**config.mk**
```make
export PLATFORM = ihp-sg13g2
export DESIGN_NAME = gpio_lut_loader_flat
export DESIGN_NICKNAME = d
export VERILOG_FILES = /design/src/rtl/gpio_lut_loader_if.sv /design/src/rtl/gpio_lut_loader.sv /design/src/flat_wrapper.sv
export SDC_FILE = /design/constraint.sdc
export NUM_CORES = 1
export LEC_CHECK = 0
export ABC_AREA = 0
export BUFFER_PORTS_ARGS = -buffer_cell sg13g2_buf_4
export CAP_MARGIN = 20
export CORE_UTILIZATION = 48
export CTS_CLUSTER_DIAMETER = 150
export DETAILED_ROUTE_END_ITERATION = 8
export PLACE_DENSITY = 0.9
export SLEW_MARGIN = 20
export SYNTH_ARGS = -nofsm -noshare
export SYNTH_HDL_FRONTEND = slang
export SYNTH_SLANG_ARGS = --single-unit
```
**constraint.sdc**
```tcl
create_clock -name clk -period 1.88 [get_ports clk]
set_clock_uncertainty 0.2 [all_clocks]
set_input_delay 0.376 -clock clk [delete_from_list [all_inputs] [get_ports clk]]
set_output_delay 0.376 -clock clk [all_outputs]
set_load 0.02 [all_outputs]
```
**src/rtl/gpio_lut_loader_if.sv**
```systemverilog
// Bus between the PS GPIO write port and a LUT loader instance.
// The master drives gpio_in and observes the LUT write port. The slave is the loader.
interface gpio_lut_loader_if;
   logic [31:0] gpio_in;
   logic [15:0] lut_waddr;
   logic [15:0] lut_wdata;
   logic        lut_wen;
   logic        seq_err;
   logic [15:0] write_count;

   modport master (
      output gpio_in,
      input  lut_waddr, lut_wdata, lut_wen, seq_err, write_count
   );

   modport slave (
      input  gpio_in,
      output lut_waddr, lut_wdata, lut_wen, seq_err, write_count
   );
endinterface

```
**src/rtl/gpio_lut_loader.sv**
```systemverilog
// Collects four GPIO byte writes (addr hi/lo, data hi/lo) into a single 16-bit LUT write.
// The w_clk strobe is asynchronous to clk, so it is synchronised and edge-detected before use.
//
// state | meaning
// S_AH  | waiting for LUT address high byte
// S_AL  | waiting for LUT address low byte
// S_DH  | waiting for LUT data high byte
// S_DL  | waiting for LUT data low byte; a valid byte here issues the write
module gpio_lut_loader #(
   parameter logic [15:0] ADDR_REG = 16'h0000,
   parameter logic [15:0] DATA_REG = 16'h0001,
   parameter logic [15:0] CTRL_REG = 16'h0002
) (
   input  logic                     clk,
   input  logic                     rst,
   gpio_lut_loader_if.slave         bus
);

   typedef enum logic [1:0] {
      S_AH = 2'd0,
      S_AL = 2'd1,
      S_DH = 2'd2,
      S_DL = 2'd3
   } state_t;

   if (ADDR_REG == DATA_REG) begin : g_reg_clash
      $error("gpio_lut_loader: ADDR_REG and DATA_REG must differ");
   end

   state_t      state_q, state_d;
   logic [31:0] hold_q, hold_d;
   logic        sync1_q, sync1_d;
   logic        sync2_q, sync2_d;
   logic        dly_q, dly_d;
   logic        seq_err_q, seq_err_d;
   logic        wen_q, wen_d;
   logic [15:0] waddr_q, waddr_d;
   logic [15:0] wdata_q, wdata_d;
   logic [15:0] count_q, count_d;

   logic        evt;
   logic [15:0] gpio_addr;
   logic [7:0]  gpio_data;
   logic        unused_gpio;

   assign gpio_addr   = bus.gpio_in[15:0];
   assign gpio_data   = bus.gpio_in[23:16];
   assign unused_gpio = ^bus.gpio_in[31:25];
   assign evt         = sync2_q & ~dly_q;

   always_comb begin
      sync1_d   = bus.gpio_in[24];
      sync2_d   = sync1_q;
      dly_d     = sync2_q;
      state_d   = state_q;
      hold_d    = hold_q;
      seq_err_d = seq_err_q;
      wen_d     = 1'b0;
      waddr_d   = waddr_q;
      wdata_d   = wdata_q;
      count_d   = count_q;

      if (evt) begin
         // CTRL is checked first so it wins even if it aliases another register.
         if (gpio_addr == CTRL_REG) begin
            state_d   = S_AH;
            seq_err_d = 1'b0;
         end else if (gpio_addr == ADDR_REG) begin
            case (state_q)
               S_AH: begin
                  hold_d[31:24] = gpio_data;
                  state_d       = S_AL;
               end
               S_AL: begin
                  hold_d[23:16] = gpio_data;
                  state_d       = S_DH;
               end
               default: begin
                  // An address byte mid-data restarts the sequence with this byte as addr hi.
                  seq_err_d     = 1'b1;
                  hold_d[31:24] = gpio_data;
                  state_d       = S_AL;
               end
            endcase
         end else if (gpio_addr == DATA_REG) begin
            case (state_q)
               S_AH: begin
                  seq_err_d = 1'b1;
               end
               S_AL: begin
                  seq_err_d = 1'b1;
                  state_d   = S_AH;
               end
               S_DH: begin
                  hold_d[15:8] = gpio_data;
                  state_d      = S_DL;
               end
               default: begin
                  hold_d[7:0] = gpio_data;
                  state_d     = S_AH;
                  wen_d       = 1'b1;
                  waddr_d     = hold_q[31:16];
                  wdata_d     = {hold_q[15:8], gpio_data};
                  count_d     = count_q + 16'd1;
               end
            endcase
         end
      end
   end

   always_ff @(posedge clk or negedge rst) begin
      if (!rst) begin
         state_q   <= S_AH;
         hold_q    <= '0;
         sync1_q   <= 1'b0;
         sync2_q   <= 1'b0;
         dly_q     <= 1'b0;
         seq_err_q <= 1'b0;
         wen_q     <= 1'b0;
         waddr_q   <= '0;
         wdata_q   <= '0;
         count_q   <= '0;
      end else begin
         state_q   <= state_d;
         hold_q    <= hold_d;
         sync1_q   <= sync1_d;
         sync2_q   <= sync2_d;
         dly_q     <= dly_d;
         seq_err_q <= seq_err_d;
         wen_q     <= wen_d;
         waddr_q   <= waddr_d;
         wdata_q   <= wdata_d;
         count_q   <= count_d;
      end
   end

   assign bus.lut_waddr   = waddr_q;
   assign bus.lut_wdata   = wdata_q;
   assign bus.lut_wen     = wen_q;
   assign bus.seq_err     = seq_err_q;
   assign bus.write_count = count_q;

endmodule

```
**src/flat_wrapper.sv**
```systemverilog
// flat-port wrapper written by rule: the top's interface ports become plain ports
module gpio_lut_loader_flat 
#(
   parameter logic [15:0] ADDR_REG = 16'h0000,
   parameter logic [15:0] DATA_REG = 16'h0001,
   parameter logic [15:0] CTRL_REG = 16'h0002
)
  (clk, rst, bus_gpio_in, bus_lut_waddr, bus_lut_wdata, bus_lut_wen, bus_seq_err, bus_write_count);
  gpio_lut_loader_if bus_i ();
  input  logic clk;
  input  logic rst;
  input wire logic [$bits(bus_i.gpio_in)-1:0] bus_gpio_in;
  output wire logic [$bits(bus_i.lut_waddr)-1:0] bus_lut_waddr;
  output wire logic [$bits(bus_i.lut_wdata)-1:0] bus_lut_wdata;
  output wire logic [$bits(bus_i.lut_wen)-1:0] bus_lut_wen;
  output wire logic [$bits(bus_i.seq_err)-1:0] bus_seq_err;
  output wire logic [$bits(bus_i.write_count)-1:0] bus_write_count;
  assign bus_i.gpio_in = bus_gpio_in;
  assign bus_lut_waddr = bus_i.lut_waddr;
  assign bus_lut_wdata = bus_i.lut_wdata;
  assign bus_lut_wen = bus_i.lut_wen;
  assign bus_seq_err = bus_i.seq_err;
  assign bus_write_count = bus_i.write_count;
  gpio_lut_loader #(.ADDR_REG(ADDR_REG), .DATA_REG(DATA_REG), .CTRL_REG(CTRL_REG)) u_core (.clk(clk), .rst(rst), .bus(bus_i));
endmodule
```
**ihp-sg13g2_excerpts/config.mk**
```make
# Some lines of ihp-sg13g2/config.mk
# A value set with ?= is a default, which the design's own settings replace.
export DONT_USE_CELLS += \
sg13g2_lgcp_1 \
sg13g2_sighold \
sg13g2_slgcp_1 \
sg13g2_dfrbp_2
export IO_PLACER_V ?= Metal2
export IO_PLACER_H ?= Metal3
export MIN_ROUTING_LAYER    ?= Metal2
export MAX_ROUTING_LAYER    ?= Metal5
```
**ihp-sg13g2_excerpts/tech.lef**
```lef
# Some lines of ihp-sg13g2/lef/sg13g2_tech.lef
LAYER Metal1
  TYPE ROUTING ;
  DIRECTION HORIZONTAL ;
  PITCH 0.42 ;
  WIDTH 0.16 ;
END Metal1
LAYER Metal2
  TYPE ROUTING ;
  DIRECTION VERTICAL ;
  PITCH 0.48 ;
  WIDTH 0.20 ;
END Metal2
LAYER Metal3
  TYPE ROUTING ;
  DIRECTION HORIZONTAL ;
  PITCH 0.42 ;
  WIDTH 0.20 ;
END Metal3
LAYER Metal4
  TYPE ROUTING ;
  DIRECTION VERTICAL ;
  PITCH 0.48 ;
  WIDTH 0.20 ;
END Metal4
LAYER Metal5
  TYPE ROUTING ;
  DIRECTION HORIZONTAL ;
  PITCH 0.42 ;
  WIDTH 0.20 ;
END Metal5
# Some lines of ihp-sg13g2/lef/sg13g2_stdcell.lef
SITE CoreSite
  CLASS CORE ;
  SIZE 0.48 BY 3.78 ;
END CoreSite
```
**ihp-sg13g2_excerpts/setRC.tcl**
```tcl
# Some lines of ihp-sg13g2/setRC.tcl
# kohm/um and pF/um, for estimates until the routed wires are extracted.
set_layer_rc -layer Metal2 -resistance 2.53519E-03 -capacitance 1.69121E-04
set_layer_rc -layer Metal3 -resistance 1.54329E-03 -capacitance 1.82832E-04
set_layer_rc -layer Metal4 -resistance 6.31424E-04 -capacitance 1.66454E-04
set_layer_rc -layer Metal5 -resistance 6.84051E-04 -capacitance 8.57431E-05
set_wire_rc -signal -resistance 2.07259E-03 -capacitance 1.73072E-04
set_wire_rc -clock -resistance 2.48603E-03 -capacitance 1.44812E-04
```
**ihp-sg13g2_excerpts/cells.lib**
```liberty
/* Parts of the Liberty data used for synthesis and timing (excerpt, values as in the source).
   Cells: for some kinds of gate, the type with the most total area after synthesis of the first
   run. It also covers part of the worst setup path after synthesis of the first run. Delay tables
   are given for some arcs of that path. Where several tables fit an arc's edges, the slowest sets
   its delay; tables that set no delay on this path are left out. Further tables are examples, with
   their first few index points only. Other cells, attributes and tables are omitted. */
/* ihp-sg13g2/lib/sg13g2_stdcell_typ_1p20V_25C.lib */
library (sg13g2_stdcell_typ_1p20V_25C) {
  delay_model : table_lookup;
  capacitive_load_unit (1,pf);
  leakage_power_unit : "1pW";
  time_unit : "1ns";
  voltage_unit : "1V";
  nom_temperature : 25;
  nom_voltage : 1.2;
  operating_conditions (sg13g2_stdcell_typ_1p20V_25C) {
    process : 1;
    temperature : 25;
    voltage : 1.2;
  }
  power_lut_template (POWER_7x7ds1) {
    variable_1 : input_transition_time;
    variable_2 : total_output_net_capacitance;
  }
  lu_table_template (TIMING_DELAY_7x7ds1) {
    variable_1 : input_net_transition;
    variable_2 : total_output_net_capacitance;
  }
  power_lut_template (passive_POWER_7x1ds1) {
    variable_1 : input_transition_time;
  }
  cell (sg13g2_dfrbpq_1) {
    area : 48.9888;
    cell_leakage_power : 510.516;
    pin (Q) {
      direction : "output";
      function : "IQ";
    }
    pin (CLK) {
      direction : "input";
      capacitance : 0.00276968;
      rise_capacitance : 0.00296935;
      fall_capacitance : 0.00253673;
      internal_power () {
        rise_power (passive_POWER_7x1ds1) {
          index_1 ("0.0186, 0.0966, 0.174");
          values ( \
            "0.0110468, 0.0106605, 0.0106869" \
          );
        }
      }
    }
    pin (D) {
      direction : "input";
      capacitance : 0.00141962;
      rise_capacitance : 0.00140953;
      fall_capacitance : 0.00142972;
    }
    pin (RESET_B) {
      direction : "input";
      capacitance : 0.00508666;
      rise_capacitance : 0.00509659;
      fall_capacitance : 0.00507838;
    }
    ff (IQ,IQN) {
      clear : "RESET_B'";
      clocked_on : "CLK";
      next_state : "D";
    }
  }
  cell (sg13g2_mux2_1) {
    area : 18.144;
    cell_leakage_power : 246.339;
    pin (X) {
      direction : "output";
      function : "(!S*A0)+(S*A1)";
      internal_power () {
        related_pin : "S";
        rise_power (POWER_7x7ds1) {
          index_1 ("0.0186, 0.0966");
          index_2 ("0.001, 0.0234, 0.039");
          values ( \
            "0.00907677, 0.00945737, 0.00948487", \
            "0.00898543, 0.00934673, 0.00940513" \
          );
        }
      }
    }
    pin (A0) {
      direction : "input";
      capacitance : 0.00278055;
      rise_capacitance : 0.00282301;
      fall_capacitance : 0.00273808;
    }
    pin (A1) {
      direction : "input";
      capacitance : 0.00288461;
      rise_capacitance : 0.0029269;
      fall_capacitance : 0.00284232;
    }
    pin (S) {
      direction : "input";
      capacitance : 0.00505031;
      rise_capacitance : 0.00509659;
      fall_capacitance : 0.00500403;
    }
  }
  cell (sg13g2_mux2_2) {
    area : 19.9584;
    pin (X) {
      direction : "output";
      function : "(!S*A0)+(S*A1)";
      timing () {
        related_pin : "S";
        timing_sense : negative_unate;
        timing_type : combinational;
        when : "(A0 * !A1)";
        cell_fall (TIMING_DELAY_7x7ds1) {
          index_1 ("0.0186, 0.0966, 0.174, 0.3294, 0.6408, 1.263, 2.5074");
          index_2 ("0.001, 0.0468, 0.078, 0.1296, 0.216, 0.36, 0.6");
          values ( \
            "0.15996, 0.238554, 0.27659, 0.335951, 0.43254, 0.592519, 0.858846", \
            "0.193317, 0.272163, 0.310003, 0.369416, 0.466192, 0.626262, 0.892759", \
            "0.214624, 0.293276, 0.331283, 0.390525, 0.48729, 0.647503, 0.913652", \
            "0.245266, 0.323874, 0.36169, 0.42102, 0.517797, 0.677954, 0.944068", \
            "0.28999, 0.36845, 0.406695, 0.465923, 0.56268, 0.722743, 0.98889", \
            "0.352524, 0.431608, 0.469421, 0.528779, 0.62552, 0.785975, 1.05203", \
            "0.437078, 0.517357, 0.555379, 0.61486, 0.71183, 0.872073, 1.13843" \
          );
        }
      }
    }
    pin (A0) {
      direction : "input";
      capacitance : 0.00277208;
      rise_capacitance : 0.00281155;
      fall_capacitance : 0.0027326;
    }
    pin (A1) {
      direction : "input";
      capacitance : 0.00287527;
      rise_capacitance : 0.00291488;
      fall_capacitance : 0.00283566;
    }
    pin (S) {
      direction : "input";
      capacitance : 0.00504218;
      rise_capacitance : 0.0050886;
      fall_capacitance : 0.00499575;
    }
  }
  cell (sg13g2_nand4_1) {
    area : 10.8864;
    pin (Y) {
      direction : "output";
      function : "!(A*B*C*D)";
      timing () {
        related_pin : "C";
        timing_sense : negative_unate;
        timing_type : combinational;
        cell_fall (TIMING_DELAY_7x7ds1) {
          index_1 ("0.0186, 0.0966, 0.174, 0.3294, 0.6408, 1.263, 2.5074");
          index_2 ("0.001, 0.0234, 0.039, 0.0648, 0.108, 0.18, 0.3");
          values ( \
            "0.0791897, 0.257114, 0.379621, 0.581898, 0.920276, 1.48483, 2.42468", \
            "0.10484, 0.287102, 0.410026, 0.612881, 0.951772, 1.51633, 2.45636", \
            "0.122763, 0.31317, 0.436788, 0.639716, 0.978718, 1.5433, 2.48382", \
            "0.149237, 0.359991, 0.487556, 0.692292, 1.03187, 1.59691, 2.53813", \
            "0.184844, 0.43981, 0.57861, 0.793643, 1.13878, 1.70466, 2.64554", \
            "0.231357, 0.56474, 0.728882, 0.968928, 1.3381, 1.91894, 2.86522", \
            "0.305536, 0.750595, 0.96008, 1.24848, 1.67121, 2.30329, 3.28792" \
          );
        }
      }
    }
    pin (A) {
      direction : "input";
      capacitance : 0.00287103;
      rise_capacitance : 0.00290247;
      fall_capacitance : 0.00283958;
    }
    pin (B) {
      direction : "input";
      capacitance : 0.00301034;
      rise_capacitance : 0.00310698;
      fall_capacitance : 0.00291369;
    }
    pin (C) {
      direction : "input";
      capacitance : 0.00302907;
      rise_capacitance : 0.00313842;
      fall_capacitance : 0.00291972;
    }
    pin (D) {
      direction : "input";
      capacitance : 0.00299934;
      rise_capacitance : 0.00312127;
      fall_capacitance : 0.00287742;
    }
  }
  cell (sg13g2_nor4_2) {
    area : 21.7728;
    cell_leakage_power : 199.535;
    pin (Y) {
      direction : "output";
      function : "!(A+B+C+D)";
      timing () {
        related_pin : "C";
        timing_sense : negative_unate;
        timing_type : combinational;
        cell_rise (TIMING_DELAY_7x7ds1) {
          index_1 ("0.0186, 0.0966, 0.174, 0.3294, 0.6408, 1.263, 2.5074");
          index_2 ("0.001, 0.0468, 0.078, 0.1296, 0.216, 0.36, 0.6");
          values ( \
            "0.0914896, 0.366506, 0.550948, 0.855455, 1.36546, 2.2153, 3.6316", \
            "0.115165, 0.392629, 0.577629, 0.883228, 1.39341, 2.24354, 3.6603", \
            "0.13108, 0.416917, 0.602156, 0.908036, 1.41844, 2.26848, 3.6865", \
            "0.153907, 0.466131, 0.653109, 0.959166, 1.47017, 2.32141, 3.73868", \
            "0.184139, 0.555214, 0.753106, 1.06475, 1.57717, 2.42881, 3.84633", \
            "0.230443, 0.693614, 0.92144, 1.25852, 1.78741, 2.64101, 4.05772", \
            "0.308915, 0.898428, 1.17894, 1.57503, 2.16212, 3.05847, 4.48963" \
          );
        }
      }
    }
    pin (A) {
      direction : "input";
      capacitance : 0.00575888;
      rise_capacitance : 0.00569235;
      fall_capacitance : 0.0058254;
    }
    pin (B) {
      direction : "input";
      capacitance : 0.00571716;
      rise_capacitance : 0.00569981;
      fall_capacitance : 0.0057345;
    }
    pin (C) {
      direction : "input";
      capacitance : 0.00567206;
      rise_capacitance : 0.00570015;
      fall_capacitance : 0.00564397;
    }
    pin (D) {
      direction : "input";
      capacitance : 0.00553397;
      rise_capacitance : 0.00571868;
      fall_capacitance : 0.00534926;
    }
  }
  cell (sg13g2_xnor2_1) {
    area : 14.5152;
    cell_leakage_power : 194.767;
    pin (Y) {
      direction : "output";
      function : "!(A^B)";
    }
    pin (A) {
      direction : "input";
      capacitance : 0.00562179;
      rise_capacitance : 0.00565498;
      fall_capacitance : 0.0055886;
    }
    pin (B) {
      direction : "input";
      capacitance : 0.00508831;
      rise_capacitance : 0.00510961;
      fall_capacitance : 0.00506701;
    }
  }
}
```
## Word-level counts from Yosys, hierarchy flattened

Cells that the tools add are included.
Widths: inputs -> output; s select.

| operators by class | value |
|---|---|
| equal/unequal tests | 6 |
| multiplexer cells | 15 |
| reductions and logical operators | 12 |
| divide/modulo/power cells | 0 |
| add/subtract/negate cells | 1 |
| shift operators | 0 |
| bitwise gates (word level) | 6 |
| multipliers | 0 |
| magnitude comparators | 0 |

Operator list:

| cell | number |
|---|---|
| $add 16x1->16 const B | 1 |
| $eq 16x1->1 const B | 1 |
| $eq 16x2->1 const B | 1 |
| $logic_not 16->1 | 1 |
| $reduce_and 4->1 | 3 |
| $mux 1 | 10 |
| $reduce_and 5->1 | 2 |
| $mux 2 | 4 |
| $reduce_bool 3->1 | 2 |
| $not 1->1 | 5 |
| $pmux 2 s2 | 1 |
| $ne 3x1->1 const B | 1 |
| $ne 3x2->1 const B | 1 |
| $reduce_and 3->1 | 1 |
| $reduce_or 3->1 | 1 |
| $eq 2x1->1 const B | 1 |
| $eq 2x2->1 const B | 1 |
| $logic_not 2->1 | 1 |
| $reduce_or 2->1 | 1 |
| $and 1x1->1 | 1 |

| word-level totals | value |
|---|---|
| memories kept | 0 |
| latch bits | 0 |
| memory bits (read-only) | 0 |
| RAM bits | 0 |
| output and inout bits | 50 |
| register bits after elaboration | 79 |
| input bits | 34 |
| logic and storage cells | 52 |

## Longest topological paths before layout

Gate-level depths: netlist of the first run.

| logic depth | value |
|---|---|
| depth in word-level cells | 7 |
| gate-level depth with buffers | 6 |
| mapped depth without buffers | 5 |

## Worst setup path before layout of the first run

Ideal clock, no wire load.

| path | value |
|---|---|
| kind | input -> register |
| start | in bus_gpio_in[12] |
| end | reg u_core.hold_q[24] |
| setup time | 0.124 ns |
| setup slack | -0.025 ns |
| required time | 1.556 ns |
| stages | 6 |
| path buffers | 1 |
| arrival | 1.582 ns |
| path through | nor4_2 -> nand4_1 -> or2_1 -> buf_4 -> nor4_2 -> mux2_2 |

| between the ends | value |
|---|---|
| cells in the longest elaborated chain, start to end | 3 |
| elaborated cells between the ends (all ways) | 4 |
| classes of those cells | eq/ne (1); bitwise (1); reduce/logical (2) |

Ends and longest elaborated chain:

| what | RTL line | text |
|---|---|---|
| start: declaration | flat_wrapper.sv:12 | `input wire logic [$bits(bus_i.gpio_in)-1:0] bus_gpio_in;` |
| $eq 16x2->1 | gpio_lut_loader.sv:65 | `if (gpio_addr == CTRL_REG) begin` |
| $not 1->1 (no source line) | -- |  |
| $reduce_and 4->1 (no source line) (*) | -- |  |
| end signal: assignment | gpio_lut_loader.sv:125 | `hold_q <= hold_d;` |
| end: declaration | gpio_lut_loader.sv:31 | `logic [31:0] hold_q, hold_d;` |

Every way passes the cells marked *; elsewhere a longest branch is shown, timed or not.
A chain may end at the register's enable or synchronous reset.

## Worst setup path after layout of the first run

| path | value |
|---|---|
| start | reg u_core.dly_q |
| end | reg u_core.wdata_q[15] (netlist: u_core.bus.lut_wdata[15]) |

| between the ends | value |
|---|---|
| cells in the longest elaborated chain, start to end | 3 |

Ends and longest elaborated chain:

| what | RTL line | text |
|---|---|---|
| start: declaration | gpio_lut_loader.sv:34 | `logic dly_q, dly_d;` |
| start signal: assignment | gpio_lut_loader.sv:128 | `dly_q <= dly_d;` |
| $not 1->1 | gpio_lut_loader.sv:49 | `assign evt = sync2_q & ~dly_q;` |
| $and 1x1->1 | gpio_lut_loader.sv:49 |  |
| $reduce_and 5->1 (no source line) | -- |  |
| end signal: assignment | gpio_lut_loader.sv:132 | `wdata_q <= wdata_d;` |
| end: declaration | gpio_lut_loader.sv:38 | `logic [15:0] wdata_q, wdata_d;` |

No other way between the ends.

## The excerpt's cells in the synthesized netlist of the first run

Instances and area:

| cell type | number | total area (µm²) |
|---|---|---|
| dfrbpq_1 | 79 | 3870.1 |
| mux2_1 | 48 | 870.9 |
| xnor2_1 | 12 | 174.2 |
| mux2_2 | 8 | 159.7 |
| nor4_2 | 5 | 108.9 |
| nand4_1 | 5 | 54.4 |
| other types (17) | 58 | 542.5 |
| all cells | 215 | 5780.7 |

## Slew, load and delay along the worst setup path after synthesis of the first run

Ideal clock, no wire load.

| start of the path | value |
|---|---|
| kind | input -> register |
| input arrival | 0.3760 ns |

Arcs:

| cell type | pins | transitions | input slew (ns) | load (pF) | cell delay (ns) | output arrival (ns) |
|---|---|---|---|---|---|---|
| nor4_2 | A to Y | fall to rise | 0.0000 | 0.0060 | 0.1355 | 0.5115 |
| nand4_1 | C to Y | rise to fall | 0.1124 | 0.0164 | 0.2346 | 0.7461 |
| or2_1 | B to X | fall to fall | 0.2137 | 0.0036 | 0.1568 | 0.9029 |
| buf_4 | A to X | fall to fall | 0.0354 | 0.0260 | 0.0880 | 0.9909 |
| nor4_2 | C to Y | fall to rise | 0.0351 | 0.0407 | 0.3354 | 1.3263 |
| mux2_2 | S to X | rise to fall | 0.3942 | 0.0014 | 0.2553 | 1.5816 |

| at the end point | value |
|---|---|
| arrival | 1.5816 ns |
| required time | 1.5561 ns |
| setup slack | -0.0255 ns |

==> key figures, run 1 <==
GRT
  • Initial antenna violation count: 0
  • Vias in the first global route: 2,167
  • Total gr overflow: 0
  • GRT Total Usage: 6.65%
  • Global-route wire length before repair: 15.2 mm
  • Largest net degree at the start of global routing: 17

Worst setup path
  • Critical path fanouts, max: 8
  • Critical path required time: 1890 ps
  • CP arrival: 1610 ps
  • Nature of the critical path endpoint: flip-flop
  • CP Launch Type: flip-flop
  • CP Class: flip-flop to flip-flop

Timing
  • Fmax achieved: 0.626 GHz
  • Fin. max-slew vios: 0
  • Final setup viols: 0
  • Hold WS: 20.5 ps
  • Final hold vios: 0
  • Relative slew slack: 89.7%
  • Worst Tran Pin Value: 257 ps
  • Final period util: 85.0%
  • Minimum clock period: 1600 ps
  • Max-fanout violation count: 1
  • Worst Setup Slack, final: 282 ps
  • Unrepaired setup endpoints after global routing: no

Outcome
  • Status: complete, but fails checks
  • Failing checks: max-fanout violations

CTS
  • Clock Pin Slew Worst Setup and Hold Paths: 30 ps
  • Clock Tree Buf Depth: 2
  • CTS H-tree lvls: 4
  • Worst-Skew Late Latency: 330 ps
  • CTS tree: built
  • CTS root buffer: buf_4
  • Number of buffers created by CTS: 17
  • Clk sink count: 79

Pwr
  • Sw frac: 12.9%
  • Seq pwr share: 67.1%
  • P_int: 2.95 mW
  • Static leakage: 319 nW
  • Switching power: 0.438 mW
  • Peak VDD IR: 7.54 mV
  • Clock Power Share: 30.8%
  • Power Density: 447 nW/um2
  • Comb pwr share: 2.1%

Route
  • Drt drc: 0
  • DR pass1 iterations: 4
  • Vias/cell: 5.77
  • Vias: 1,968
  • ANT nets after route: 0
  • Average wire per standard cell: 28.7 um
  • Initial drt markers: 107
  • Wirelength, routed: 9.80 mm

Floorplan
  • Die height: 145 um
  • Starting Density: 49.9%
  • Row Count: 28
  • Die area: 20,900 um2
  • Die Width: 145 um
  • Core Region: 11,600 um2
  • Tap cells: 0
  • Ports: 84

Logic synthesis
  • Largest family of logic cells by synthesized area: multiplexers
  • Avg Cell Area, Syn: 26.9 um2
  • Yosys reg bits: 79
  • Compound-Gate Fraction of Synth Area: 0.942%
  • Post-Synthesis Cells: 215
  • Post-synthesis simple-gate area fraction: 9.10%
  • Synthesized area: 5780 um2
  • Yosys warnings: 1
  • XOR/XNOR Fraction of Synth Area: 4.02%
  • Mux cell area share after synthesis: 17.8%
  • Cell variety after synth: 23
  • Syn Nets: 249
  • Sequential area share after synthesis: 66.9%

Placement
  • DPL Wire Length: 7.56 mm
  • I/O Buffers: 76
  • Dpl ws: -39.0 ps
  • RePlAce Congestion: 0.505

Cells and area
  • Finished Core Util: 65.4%
  • # diodes: 0
  • Final nets: 376
  • Layout cell share with drive strength beyond 1: 33.7%
  • Area Growth Syn to Fin: 31.0%

Hold path
  • Hold WC Path Type: flip-flop to flip-flop

Run
  • Total of max-cap violations: 0
## through the flow
stage / power, mW / cells / setup TNS [ps] / instance area [um2]
after floorplan: 2.30 / 215 / -169 / 5780
after global placement: 2.36 / 321 / -15.8 / 7140
after detailed placement: 2.37 / 321 / -458 / 7140
after CTS: 3.42 / 341 / 0 / 7570
after global routing: 3.49 / 341 / 0 / 7570
final: 3.39 / 341 / 0 / 7570
## placed cells by master, fill, tap and decap left out, drive strengths merged
master,netlist,layout
nand2,10,10
nor3,3,3
buf,5,128
dfrbpq,79,79
or2,2,2
and2,4,4
nand3,7,7
xnor2,12,12
and4,3,3
inv,3,4
mux2,56,56
xor2,4,4
nor4,8,8
and3,1,1
nand2b,1,1
dlygate4sd3,0,2
nor2,4,4
a21oi,2,2
nor2b,2,2
nand4,5,5
o21ai,4,4
## what timing repair did
item	in CTS	in global routing
endpoints found under the hold margin	2	0
setup buffers	0	0
resized for setup	0	0
setup endpoints to repair	0	0
hold buffers	2	0
## kinds of logic (layout without fill, tap and decap cells)
kind of cell / after synthesis / in the layout
AO/OA/AOI/OAI: 6 / 6
multiplexers: 56 / 56
flip-flops: 79 / 79
XOR/XNOR: 16 / 16
AND/OR/NAND/NOR: 50 / 50
buffers and inverters: 8 / 134
## Yosys cell counts (all sizes together)
cell	instances	area share, %
dfrbpq	79	67
mux2	56	18
xnor2	12	3.0
nand2	10	1.3
nor4	8	2.4
nand3	7	1.1
buf	5	0.88
nand4	5	0.94
and2	4	0.63
nor2	4	0.50
o21ai	4	0.63
xor2	4	1.0
and4	3	0.75
inv	3	0.28
nor3	3	0.47
a21oi	2	0.31
nor2b	2	0.31
or2	2	0.31
and3	1	0.22
nand2b	1	0.16
## path summary, 6_finish.rpt
check	from	end	slack, ps	depth (start not counted)
min in group asynchronous	rst	u_core.sync1_q	50	1
max	u_core.dly_q	u_core.bus.lut_wdata[15]	280	7
max in group asynchronous	rst	u_core.bus.lut_wdata[3]	920	3
min reg2reg	u_core.dly_d	u_core.dly_q	20	0
min	u_core.dly_d	u_core.dly_q	20	0
max reg2reg	u_core.dly_q	u_core.bus.lut_wdata[15]	280	7
## routing by layer
metal,routed length (um),track usage (%),vias to the layer above
Metal3,4170,10.4,18
Metal1,-,-,1087
Metal4,57,0,0
Metal5,0,0,-
Metal2,5580,17.0,863
## power by group through the flow
stage / Clock, mW / Sequential [mW] / Combinational, mW
3_5_place_dp: 0 / 2.30 / 0.0701
2_1_floorplan: 0 / 2.30 / 0.00359
5_1_grt: 1.14 / 2.27 / 0.0789
4_1_cts: 1.07 / 2.27 / 0.0729
3_3_place_gp: 0 / 2.30 / 0.0671
6_report: 1.04 / 2.27 / 0.0724
## layout make-up
cell class / instances / area [um2]
Fill cell: 507 / 4010
Clock inverter: 1 / 5.44
Sequential cell: 79 / 3870
Timing Repair Buffer: 113 / 1450
Inverter: 3 / 16.3
Multi-Input combinational cell: 128 / 1840
Clock buffer: 17 / 392
## worst max-delay path, stage by stage, from the launching register on
cell and delay, ps:
dfrbpq_1 170, nor2_1 100, nand4_1 120, buf_1 140
nor4_1 170, buf_2 210, buf_1 180, mux2_1 190
## state kept, by name, summed over array words and instances, names as in the netlist
signal / cells
u_core.bus.lut_waddr: 16
u_core.bus.write_count: 16
u_core.bus.lut_wen: 1
u_core.dly_q: 1
u_core.bus.lut_wdata: 16
u_core.dly_d: 1
u_core.state_q: 2
u_core.sync1_q: 1
u_core.hold_q: 24
u_core.bus.seq_err: 1
(Power assumes the default switching activity.)
==> run 2: changes to the inputs <==
--- a/config.mk
+++ b/config.mk
@@ -5,13 +5,13 @@
 export SDC_FILE = /design/constraint.sdc
 export NUM_CORES = 1
 export LEC_CHECK = 0
-export ABC_AREA = 0
+export ABC_AREA = 1
 export BUFFER_PORTS_ARGS = -buffer_cell sg13g2_buf_4
 export CAP_MARGIN = 20
 export CORE_UTILIZATION = 48
 export CTS_CLUSTER_DIAMETER = 150
 export DETAILED_ROUTE_END_ITERATION = 8
-export PLACE_DENSITY = 0.9
+export PLACE_DENSITY = 0.89
 export SLEW_MARGIN = 20
 export SYNTH_ARGS = -nofsm -noshare
 export SYNTH_HDL_FRONTEND = slang
==> constraint.sdc (replaced) <==
create_clock -name clk -period 1.3 [get_ports clk]
set_clock_uncertainty 0.2 [all_clocks]
set_input_delay 0.26 -clock clk [delete_from_list [all_inputs] [get_ports clk]]
set_output_delay 0.26 -clock clk [all_outputs]
set_load 0.02 [all_outputs]
==> run 2 against run 1 <==
Against the previous run:
- the run ends with max-fanout violations, negative setup slack unresolved
- cell count up 38%
- final area up 16%
- largest power group unchanged
- synthesized cell count up 32%
- sequential cell count unchanged
- critical path depth up 2
- die area up 2.0%
- fmax up 7.5%
- synthesized area up 2.7%
- wire length up 48%
- clock-buffer cell count up 14
- setup slack worse by 470 ps
- sequential share of layout area down 7.1 points
==> key figures, run 2 <==
Outcome
  • Status: complete, but fails checks
  • Failing checks: max-fanout violations, negative setup slack

Worst setup path
  • Cell mode on critical path: nor2b_2
  • Max stage delay on crit path: 200 ps (about the same)
  • Reg2reg path depth: 9 (+2)
  • Nature of the critical path endpoint: flip-flop
  • Crit path cell chain: nor2b_2, inv_2, nor3_2, nor2b_2, inv_4, nor4_2, nand2_2, buf_1, xnor2_1
  • Number of cells on the critical path: 9 (+2)
  • CP top delay family: simple AND/OR/NAND/NOR gates
  • Critical path fanouts, max: 3 (-5)
  • CP Class: flip-flop to flip-flop
  • CP Launch Type: flip-flop
  • R2r setup slk: -190 ps (-470 ps)
  • Crit-path slowest cell: nor2b_2
  • Critical path required time: 1310 ps (-580 ps)
  • Bufs and invs on worst path: 3 (unchanged)
  • CP arrival: 1500 ps (-110 ps)

Timing
  • Final period util: 114% (+29 points)
  • Hold WS: 7.17 ps (-13.3 ps)
  • Final hold vios: 0 (unchanged)
  • Setup TNS: -3380 ps (-3380 ps)
  • Fmax achieved: 0.673 GHz (+7.5%)
  • Unrepaired setup endpoints after global routing: yes
  • Minimum clock period: 1490 ps (-111 ps)
  • Fin. max-slew vios: 0 (unchanged)
  • Worst Tran Pin Value: 234 ps (-22.6 ps)
  • Max-fanout violation count: 1 (unchanged)
  • Final setup viols: 42 (+42)
  • Worst Setup Slack, final: -186 ps (-469 ps)
  • Relative slew slack: 90.6% (+0.90 points)

Logic synthesis
  • Most common library cells after synthesis: dfrbpq_1, nand2_1, o21ai_1
  • Avg Cell Area, Syn: 20.9 um2 (-22%)
  • Post-synth top area share: 65.2% (-1.7 points)
  • Most common cell in the netlist: dfrbpq_1
  • Top FF cell, synth: dfrbpq_1
  • Cell variety after synth: 30 (+30%)
  • Cell taking the most area after synthesis: dfrbpq_1
  • Post-Synthesis Cells: 284 (+32%)
  • Synth area leaders: dfrbpq_1, mux2_1, nand2_1, o21ai_1, xnor2_1
  • Synthesized area: 5930 um2 (+2.7%)
  • Syn Nets: 318 (+28%)
  • Yosys reg bits: 79 (unchanged)
  • Sequential area share after synthesis: 65.2% (-1.7 points)
  • Yosys warnings: 1 (unchanged)

Route
  • Initial drt markers: 224 (+110%)
  • Wirelength, routed: 14.5 mm (+48%)
  • Average wire per standard cell: 30.9 um (+7.4%)
  • DR pass1 iterations: 4 (unchanged)
  • Vias/cell: 5.97 (+3.5%)
  • ANT nets after route: 0 (unchanged)
  • Vias: 2,814 (+43%)
  • Drt drc: 0 (unchanged)

CTS
  • CTS root buffer: buf_4
  • CTS H-tree lvls: 4 (unchanged)
  • CTS tree: built
  • Clock Tree Buf Depth: 2 (unchanged)
  • Worst-Skew Late Latency: 340 ps (about the same)
  • Number of buffers created by CTS: 17 (unchanged)
  • Clk sink count: 79 (unchanged)
  • Clock Pin Slew Worst Setup and Hold Paths: 30 ps (about the same)

Floorplan
  • Die Width: 146 um (+1.0%)
  • Tap cells: 0 (unchanged)
  • Row Count: 29 (+3.6%)
  • Starting Density: 48.8% (-1.1 points)
  • Die area: 21,400 um2 (+2.0%)
  • Ports: 84 (unchanged)
  • Die height: 146 um (+1.0%)
  • Core Region: 12,200 um2 (+4.9%)

Placement
  • I/O Buffers: 76 (unchanged)
  • RePlAce Congestion: 0.505 (about the same)
  • DPL Wire Length: 9.50 mm (+26%)
  • Dpl ws: -361 ps (-322 ps)

GRT
  • Initial antenna violation count: 0 (unchanged)
  • Largest net degree at the start of global routing: 17 (unchanged)
  • Total gr overflow: 0 (unchanged)
  • GRT Total Usage: 9.15% (+2.5 points)
  • Vias in the first global route: 2,785 (+29%)
  • Global-route wire length before repair: 21.2 mm (+39%)

Cells and area
  • Area Growth Syn to Fin: 48.4%
  • Most common cell after layout, fill and taps aside: buf_4
  • Number of flip-flops in the largest register: 24 (unchanged)
  • # diodes: 0 (unchanged)
  • Largest Register: u_core.hold_q
  • Most frequent cells in the layout: buf_4, dfrbpq_1, buf_1, nand2_1, o21ai_1
  • Layout cell share with drive strength beyond 1: 34.6% (+0.88 points)
  • Final nets: 492 (+31%)

Pwr
  • Static leakage: 306 nW (-4.0%)
  • Peak VDD IR: 5.52 mV (-27%)
  • Power Density: 580 nW/um2 (+30%)

Hold path
  • Hold WC Path Type: input pin to flip-flop
  • Hold Path Cell Cnt: 3 (+3)

Run
  • Total of max-cap violations: 0 (unchanged)
==> run 2: changes by cell type in the layout (fill, tap and decap cells not counted), sizes merged, moves of 6 or more <==
cell         change
buf             +59
nand2           +39
mux2            -31
o21ai           +28
inv             +26
dlygate4sd3      +8
nor3             +6
==> run 2: what timing repair did <==
item / in CTS / in global routing
gates resized for setup: 26 / 40
hold endpoints to repair: 26 / 2
endpoints found under the setup margin: 49 / 76
pin swaps: 9 / 9
hold buffers: 9 / 1
setup buffers: 14 / 12
==> run 2: final cells by class <==
class                   count  area [um2]
flip-flops and latches     79        3880
clock buffers              31         494
inverters                  29         167
multi-input cells         165        1890
repair buffers            166        2380
clock inverters             1        5.44
fillers                   436        3350
==> run 2: power by group <==
part / internal [mW] / total (mW) / switching [mW]
registers: 3.27 / 3.27 / 0.000943
clock network: 1.05 / 1.70 / 0.648
logic: 0.0716 / 0.140 / 0.0684
total: 4.39 / 5.11 / 0.717
==> run 2: cells by family after synthesis <==
group / share of synthesized area [%]
flops: 65.2
buf+inv: 4.77
mux: 7.64
xor+xnor: 3.42
compound gates: 6.11
simple gates: 12.8
==> run 2: final timing paths <==
path | from | to
worst max-delay path | u_core.dly_d | u_core.bus.write_count[7]
worst min-delay path | bus_gpio_in[19] | u_core.hold_q[19]
worst max register to register | u_core.dly_d | u_core.bus.write_count[7]
worst min register to register | u_core.dly_d | u_core.dly_q
max in group asynchronous | rst | u_core.bus.write_count[15]
min in group asynchronous | rst | u_core.hold_q[9]
==> run 2: worst reg2reg max path: cells and delay by family, from the launching register on <==
family | cells | stage delay, ps
buf+inv | 3 | 220
xor+xnor | 1 | 90
flops | 1 | 180
simple gates | 5 | 690
==> run 2: stage by stage <==
stage          instances  cell area [um2]  total power [mW]  utilization [%]
5_1_grt              471             8810              5.24             72.5
2_1_floorplan        284             6030              3.32                -
6_report             471             8810              5.11             72.5
3_5_place_dp         416             7580              3.42             62.4
3_3_place_gp         416             7580              3.42             62.4
4_1_cts              468             8510              5.11             70.0
==> run 2: layer usage <==
metal | wire length [um] | part of all wire [%] | global-route usage, %
Metal4 | 1100 | 7.5 | 0.929
Metal3 | 5070 | 35 | 11.3
Metal5 | 0 | 0 | 0
Metal2 | 8370 | 58 | 26.4
